## config.mk

```make
export PLATFORM = asap7
export DESIGN_NAME = fetch_stage_unit_flat
export DESIGN_NICKNAME = d
export VERILOG_FILES = /design/src/rtl/fetch_stage_unit_if.sv /design/src/rtl/fetch_stage_unit.sv /design/src/flat_wrapper.sv
export SDC_FILE = /design/constraint.sdc
export NUM_CORES = 1
export LEC_CHECK = 0
export BUFFER_PORTS_ARGS = -buffer_cell BUFx2_ASAP7_75t_R
export CORE_MARGIN = 1
export CORE_UTILIZATION = 58
export CORNER = TC
export DETAILED_ROUTE_END_ITERATION = 8
export GPL_ROUTABILITY_DRIVEN = 1
export PLACE_DENSITY = 0.88
export REMOVE_ABC_BUFFERS = 1
export SLEW_MARGIN = 20
export SYNTH_ARGS = -nofsm -noshare
export SYNTH_HDL_FRONTEND = slang
export SYNTH_SLANG_ARGS = --single-unit
```

## constraint.sdc

```tcl
# times in ps, capacitances in fF
create_clock -name Clk -period 465 [get_ports Clk]
set_input_delay 69.75 -clock Clk [delete_from_list [all_inputs] [get_ports Clk]]
set_output_delay 69.75 -clock Clk [all_outputs]
set_load 5 [all_outputs]
```

## src/rtl/fetch_stage_unit_if.sv

```systemverilog
// rtl/fetch_stage_unit_if.sv - fetch stage control, instruction memory and IF/ID bundle
interface fetch_stage_unit_if #(
   parameter int CNT_W = 16
);
   logic              PCWrite;
   logic              IF_ID_Write;
   logic              Redirect;
   logic [31:0]       RedirectTarget;
   logic [31:0]       IMemAddr;
   logic [31:0]       IMemData;
   logic [31:0]       PC;
   logic [31:0]       IF_ID_Instruction;
   logic [31:0]       IF_ID_PCPlus4;
   logic              IF_ID_Valid;
   logic [CNT_W-1:0]  StallCount;
   logic [CNT_W-1:0]  FlushCount;

   // master: hazard unit, redirect source and instruction memory
   modport master (
      output PCWrite, IF_ID_Write, Redirect, RedirectTarget, IMemData,
      input  IMemAddr, PC, IF_ID_Instruction, IF_ID_PCPlus4, IF_ID_Valid,
             StallCount, FlushCount
   );

   modport slave (
      input  PCWrite, IF_ID_Write, Redirect, RedirectTarget, IMemData,
      output IMemAddr, PC, IF_ID_Instruction, IF_ID_PCPlus4, IF_ID_Valid,
             StallCount, FlushCount
   );
endinterface

```

## src/rtl/fetch_stage_unit.sv

```systemverilog
// rtl/fetch_stage_unit.sv - MIPS IF stage with PC, IF/ID register and stall/flush counters
// Optional branch delay slot behaviour on redirect: define FETCH_DELAY_SLOT_EN.
module fetch_stage_unit #(
   parameter logic [31:0] RESET_PC = 32'h0000_0000,
   parameter int          PC_INC   = 4,
   parameter int          CNT_W    = 16
) (
   input  logic             Clk,
   input  logic             Reset_n,
   fetch_stage_unit_if.slave bus
);
   logic [31:0]      pc;
   logic [31:0]      pc_next_seq;
   logic [31:0]      if_id_instr;
   logic [31:0]      if_id_pcp4;
   logic             if_id_valid;
   logic [CNT_W-1:0] stall_cnt;
   logic [CNT_W-1:0] flush_cnt;

   assign pc_next_seq = pc + 32'(PC_INC);

   always_ff @(posedge Clk or negedge Reset_n) begin
      if (!Reset_n) begin
         pc          <= RESET_PC;
         if_id_instr <= 32'h0;
         if_id_pcp4  <= 32'h0;
         if_id_valid <= 1'b0;
         stall_cnt   <= '0;
         flush_cnt   <= '0;
      end else if (bus.Redirect) begin
         // redirect wins over any stall request in the same cycle
         pc <= bus.RedirectTarget & ~32'h3;
`ifdef FETCH_DELAY_SLOT_EN
         if_id_instr <= bus.IMemData;
         if_id_pcp4  <= pc_next_seq;
         if_id_valid <= 1'b1;
`else
         if_id_instr <= 32'h0;
         if_id_pcp4  <= 32'h0;
         if_id_valid <= 1'b0;
`endif
         if (flush_cnt != '1)
            flush_cnt <= flush_cnt + CNT_W'(1);
      end else begin
         if (bus.PCWrite)
            pc <= pc_next_seq;
         if (bus.IF_ID_Write) begin
            if_id_instr <= bus.IMemData;
            if_id_pcp4  <= pc_next_seq;
            if_id_valid <= 1'b1;
         end else if (stall_cnt != '1) begin
            stall_cnt <= stall_cnt + CNT_W'(1);
         end
      end
   end

   assign bus.IMemAddr          = pc;
   assign bus.PC                = pc;
   assign bus.IF_ID_Instruction = if_id_instr;
   assign bus.IF_ID_PCPlus4     = if_id_pcp4;
   assign bus.IF_ID_Valid       = if_id_valid;
   assign bus.StallCount        = stall_cnt;
   assign bus.FlushCount        = flush_cnt;
endmodule

```

## src/flat_wrapper.sv

```systemverilog
// flat-port wrapper written by rule: the top's interface ports become plain ports
module fetch_stage_unit_flat 
#(
   parameter logic [31:0] RESET_PC = 32'h0000_0000,
   parameter int          PC_INC   = 4,
   parameter int          CNT_W    = 16
)
  (Clk, Reset_n, bus_PCWrite, bus_IF_ID_Write, bus_Redirect, bus_RedirectTarget, bus_IMemData, bus_IMemAddr, bus_PC, bus_IF_ID_Instruction, bus_IF_ID_PCPlus4, bus_IF_ID_Valid, bus_StallCount, bus_FlushCount);
  fetch_stage_unit_if #(.CNT_W(CNT_W)) bus_i ();
  input  logic Clk;
  input  logic Reset_n;
  input wire logic [$bits(bus_i.PCWrite)-1:0] bus_PCWrite;
  input wire logic [$bits(bus_i.IF_ID_Write)-1:0] bus_IF_ID_Write;
  input wire logic [$bits(bus_i.Redirect)-1:0] bus_Redirect;
  input wire logic [$bits(bus_i.RedirectTarget)-1:0] bus_RedirectTarget;
  input wire logic [$bits(bus_i.IMemData)-1:0] bus_IMemData;
  output wire logic [$bits(bus_i.IMemAddr)-1:0] bus_IMemAddr;
  output wire logic [$bits(bus_i.PC)-1:0] bus_PC;
  output wire logic [$bits(bus_i.IF_ID_Instruction)-1:0] bus_IF_ID_Instruction;
  output wire logic [$bits(bus_i.IF_ID_PCPlus4)-1:0] bus_IF_ID_PCPlus4;
  output wire logic [$bits(bus_i.IF_ID_Valid)-1:0] bus_IF_ID_Valid;
  output wire logic [$bits(bus_i.StallCount)-1:0] bus_StallCount;
  output wire logic [$bits(bus_i.FlushCount)-1:0] bus_FlushCount;
  assign bus_i.PCWrite = bus_PCWrite;
  assign bus_i.IF_ID_Write = bus_IF_ID_Write;
  assign bus_i.Redirect = bus_Redirect;
  assign bus_i.RedirectTarget = bus_RedirectTarget;
  assign bus_i.IMemData = bus_IMemData;
  assign bus_IMemAddr = bus_i.IMemAddr;
  assign bus_PC = bus_i.PC;
  assign bus_IF_ID_Instruction = bus_i.IF_ID_Instruction;
  assign bus_IF_ID_PCPlus4 = bus_i.IF_ID_PCPlus4;
  assign bus_IF_ID_Valid = bus_i.IF_ID_Valid;
  assign bus_StallCount = bus_i.StallCount;
  assign bus_FlushCount = bus_i.FlushCount;
  fetch_stage_unit #(.RESET_PC(RESET_PC), .PC_INC(PC_INC), .CNT_W(CNT_W)) u_core (.Clk(Clk), .Reset_n(Reset_n), .bus(bus_i));
endmodule
```

# After elaboration in Yosys (flattened, before gate mapping)
# Cells that the tools add are included.
[word_totals]
reg_bits = 129
in_bits = 69
out_inout_bits = 161
[op_classes]
addsub = 3
eq_ne = 2
muxes = 8
n_bitwise = 2
n_reduce_logical = 4
[op_table]
columns = ["cell", "n"]
rows = [
  ["two-way mux 32 bit", 6],
  ["adder 16 x 1 -> 16 bit, second input constant", 2],
  ["adder 32 x 3 -> 32 bit, second input constant", 1],
  ["!= test 16 bit, second input constant", 2],
  ["nonzero test 2 bit", 2],
  ["AND reduction 3 bit", 1],
  ["two-way mux 1 bit", 2],
  ["inverter 1 bit", 2],
  ["AND reduction 2 bit", 1],
]

# Longest topological paths before layout
[depth]
ltp_word = 3
depth_mapped = 8

# Worst setup path before layout
# Ideal clock, no wire load.
[synth_timing]
path_kind = "register to register"
start = "register u_core.stall_cnt[5] (netlist: u_core.bus.StallCount[5])"
end = "register u_core.stall_cnt[13] (netlist: u_core.bus.StallCount[13])"
setup_time_ps = 28.0
t_arrival_ps = 296.1
path_slack_ps = 141.0
stages_incl_launch_ff = 6
n_path_buf = 0
period_less_slack_ps = 324.0
path_cell_list = "DFFASRHQNx1 -> OR5x1 -> OR4x1 -> OR5x1 -> OR4x1 -> XNOR2x1"
[synth_via]
elab_chain_cells = 2
[synth_lines]
columns = ["item", "line", "source"]
rows = [
  ["start, declared", "fetch_stage_unit.sv:17", "logic [CNT_W-1:0] stall_cnt;"],
  ["start signal, assigned", "fetch_stage_unit.sv:52", "stall_cnt <= stall_cnt + CNT_W'(1);"],
  ["branches (longest 2 deep; another with adder 16 x 1 -> 16 bit)", "-", ""],
]
# Parallel ways; which one is timed is not known.
# A chain may end at the register's enable or synchronous reset.

# Worst setup path after layout
[layout_timing]
start = "register u_core.pc[2] (netlist: u_core.bus.IMemAddr[2])"
end = "register u_core.if_id_pcp4[31] (netlist: u_core.bus.IF_ID_PCPlus4[31])"
[layout_via]
elab_chain_cells = 3
[layout_lines]
columns = ["item", "line", "source"]
rows = [
  ["start, declared", "fetch_stage_unit.sv:12", "logic [31:0] pc;"],
  ["start signal, assigned", "fetch_stage_unit.sv:32", "pc <= bus.RedirectTarget & ~32'h3;"],
  ["start signal, assigned", "fetch_stage_unit.sv:46", "pc <= pc_next_seq;"],
  ["adder 32 x 3 -> 32 bit", "fetch_stage_unit.sv:20", "assign pc_next_seq = pc + 32'(PC_INC);"],
  ["two-way mux 32 bit", "fetch_stage_unit.sv:47", "if (bus.IF_ID_Write) begin"],
  ["two-way mux 32 bit", "fetch_stage_unit.sv:30", "end else if (bus.Redirect) begin"],
  ["end signal, assigned", "fetch_stage_unit.sv:49", "if_id_pcp4 <= pc_next_seq;"],
  ["end, declared", "fetch_stage_unit.sv:15", "logic [31:0] if_id_pcp4;"],
]
# Every way passes these cells. The select of a mux whose other input is x is not followed.

==> results.sh <==
export IMPL_status="finished clean"
export IMPL_grt_pass1_wl_um=3470
export IMPL_leakagePower_nw=84.5
export IMPL_rr_startpoint="u_core.bus.IMemAddr[2]"
export IMPL_hold_violations=0
export IMPL_fin_skew_ps=5.24
export IMPL_place_ws_ps=100
export IMPL_p_total_mw=1.00
export IMPL_hold_path_class="in -> reg"
export IMPL_grt_overflow=0
export IMPL_ant_nets=0
export IMPL_yosysWarnings=1
export IMPL_grt_max_degree=88
export IMPL_setup_tns_final_ps=0
export IMPL_yosysSeqAreaShare_pct=47.8
export IMPL_synthArstFlopShare_pct=100
export IMPL_htree_levels=4
export IMPL_cp_max_fo=20
export IMPL_synth_top_cell_area_share_pct=47.8
export IMPL_postCtsSetupRepairBufs=0
export IMPL_grt_pass1_vias=7265
export IMPL_die_area_um2=229
export IMPL_viasPerCell=6.76
export IMPL_place_area_um2=120
export IMPL_io_pins=230
export IMPL_synth_area_leader_cell="DFFASRHQNx1"
export IMPL_fin_crit_sh_pct=79.5
export IMPL_synthToLayoutAreaGrowth_pct=25.5
export IMPL_drtIter0Drc=262
export IMPL_fp_dieW_um=15.1
export IMPL_critical_path_class="reg -> reg"
export IMPL_grt_usage_pct=11.7
export IMPL_period_needed_ps=370
export IMPL_startpoint="u_core.bus.IMemAddr[2]"
export IMPL_root_buffer="BUFx4"
export IMPL_critical_path_required_ps=527
export IMPL_critPathArrivalTime_ps=432
export IMPL_globalRoutem4Util_pct=4.40
export IMPL_clock_path_buffers=2
export IMPL_finalMaxSlewViolations=0
export IMPL_ys_ff_latch=126
export IMPL_first_pass_iters=4
export IMPL_r2r_end="u_core.bus.IF_ID_PCPlus4[31]"
export IMPL_drc=0
export IMPL_cts_resized_gates=0
export IMPL_synth_main_ff_cell="DFFASRHQNx1"
export IMPL_netlist_area_um2=100
export IMPL_design_area_um2=125
export IMPL_gp_congestion=0.601
export IMPL_routed_wl_um=2180
export IMPL_clk_latency_ps=83
export IMPL_start_kind="register"
export IMPL_critPathCapture="u_core.bus.IF_ID_PCPlus4[31]"
export IMPL_grt_busiest_layer="M2"
export IMPL_use_m2_pct=26.2
export IMPL_fp_dieH_um=15.1
export IMPL_numPortBuffers=223
export IMPL_ys_top_cells_by_count="136 x INVx1, 126 x DFFASRHQNx1, 68 x BUFx2, 50 x NAND2x1, 39 x OA211x2"
export IMPL_setup_viol=0
export IMPL_placementRows=48
export IMPL_drive_above_1_share_pct=38.6
export IMPL_ir_drop_mv=3.28
export IMPL_synth_cells=716
export IMPL_synth_area_leaders="DFFASRHQNx1 48%, INVx1 6.0%, BUFx2 5.0%, OA211x2 4.6%, XNOR2x2 4.5%"
export IMPL_start_util_pct=59.0
export IMPL_clock_sinks=126
export IMPL_grt_util_m3_pct=22.5
export IMPL_wire_per_inst_um=1.92
export IMPL_powerDensity_mw_per_mm2=7990
export IMPL_worstMarginPinSlew_ps=238
export IMPL_cap_viol_max_count=0
export IMPL_post_route_util_pct=74.1
export IMPL_dp_hpwl_um=1620
export IMPL_rsz0062_at_grt="false"
export IMPL_end_kind="register"
export IMPL_cts_made_buffers=17
export IMPL_fin_ws_ps=95.5
export IMPL_hold_buffers=0
export IMPL_fillers=878
export IMPL_maxSlewHeadroom_pct=25.7
export IMPL_num_vias=7667
export IMPL_yosys_cell_count_top_type="INVx1"
export IMPL_n_antenna_cell=0
export IMPL_ff2ff_path_depth=5
export IMPL_r2r_slack_ps=95
export IMPL_path_clk_slew_ps=14
export IMPL_synth_cell_type_count=34
export IMPL_coreArea_um2=169
export IMPL_avgSynthCellArea_um2=0.140
export IMPL_fmax_mhz=2710
export IMPL_cts_tree="done"
export IMPL_nets=1094
-- logic make-up (layout without fill, tap and decap cells) --
family                 Yosys count  in the layout  synth area share [%]
buffers and inverters          207            401                  11.3
AND/OR/NAND/NOR                200            200                  18.5
AO/OA/AOI/OAI                  150            150                  17.2
flip-flops                     126            126                  47.8
XOR/XNOR                        31             31                  5.02
other                            2            130                0.0875
-- metrics by stage --
stage	hold slack (ps)	cells
global route	2.03	1134
detailed placement	57.5	1102
floorplan	48.6	773
finish	5.83	1134
CTS	3.88	1134
global placement	56.7	1102
-- sequential cells by signal (all words and copies together) (netlist names) --
| name | flops |
|---|---|
| u_core.bus.FlushCount | 16 |
| u_core.bus.IF_ID_Instruction | 32 |
| u_core.bus.IF_ID_PCPlus4 | 31 |
| u_core.bus.IF_ID_Valid | 1 |
| u_core.bus.IMemAddr | 30 |
| u_core.bus.StallCount | 16 |
-- per-layer routing --
layer	routed length, µm	share of wire [%]	vias to the layer above
M1	-	-	2806
M2	704	32	4054
M3	1040	48	658
M4	313	14	149
M5	125	5.7	0
M6	0	0	0
M7	0	0	-
-- worst max-delay path: stages (launching register included) --
cell,delay [ps]
DFFASRHQNx1,80
OR4x1,49
OR3x1,78
NOR2x1,61
AND5x1,51
AO221x2,23
-- power by group --
group          switching [mW]  internal [mW]  total [mW]
logic                   0.191          0.126       0.317
registers              0.0473          0.302       0.350
clock network           0.140          0.197       0.336
-- worst min path at each step --
stage,from,end,slack (ps),cells after the start
finish,bus_RedirectTarget[18],u_core.bus.IMemAddr[18],6,3
global route,bus_RedirectTarget[17],u_core.bus.IMemAddr[17],2,2
CTS,bus_RedirectTarget[18],u_core.bus.IMemAddr[18],4,3
detailed placement,u_core.bus.IF_ID_PCPlus4[13],u_core.bus.IF_ID_PCPlus4[13],57,1
global placement,u_core.bus.IF_ID_PCPlus4[18],u_core.bus.IF_ID_PCPlus4[18],57,1
floorplan,Reset_n,u_core.bus.FlushCount[0],49,0
-- cell type report --
type | count | area (µm²) | area share [%]
flip-flops and latches | 126 | 47.8 | 38.1
tie cells | 130 | 5.69 | 4.53
clock buffers | 21 | 4.18 | 3.34
multi-input cells | 381 | 40.8 | 32.5
inverters | 136 | 5.98 | 4.76
clock inverters | 11 | 0.948 | 0.755
well taps | 96 | 2.80 | 2.23
repair buffers | 233 | 17.3 | 13.8
-- layout by cell type, fill, tap and decap left out, drive strengths merged, types with 2 or more instances in the layout --
master / count
AND4: 2
AND5: 2
OR2: 13
AO32: 10
AOI22: 3
TIEHI: 126
AOI21: 4
TIELO: 4
OR5: 8
NAND2: 50
OAI21: 14
AO21: 35
DFFASRHQN: 126
AO31: 2
OA211: 39
NOR2: 23
AO221: 7
OR3: 38
BUF: 254
AO22: 6
NOR3: 6
OR4: 19
INV: 147
AND2: 26
AOI221: 3
XNOR2: 31
AND3: 13
OA21: 24
(Power assumes the default switching activity.)
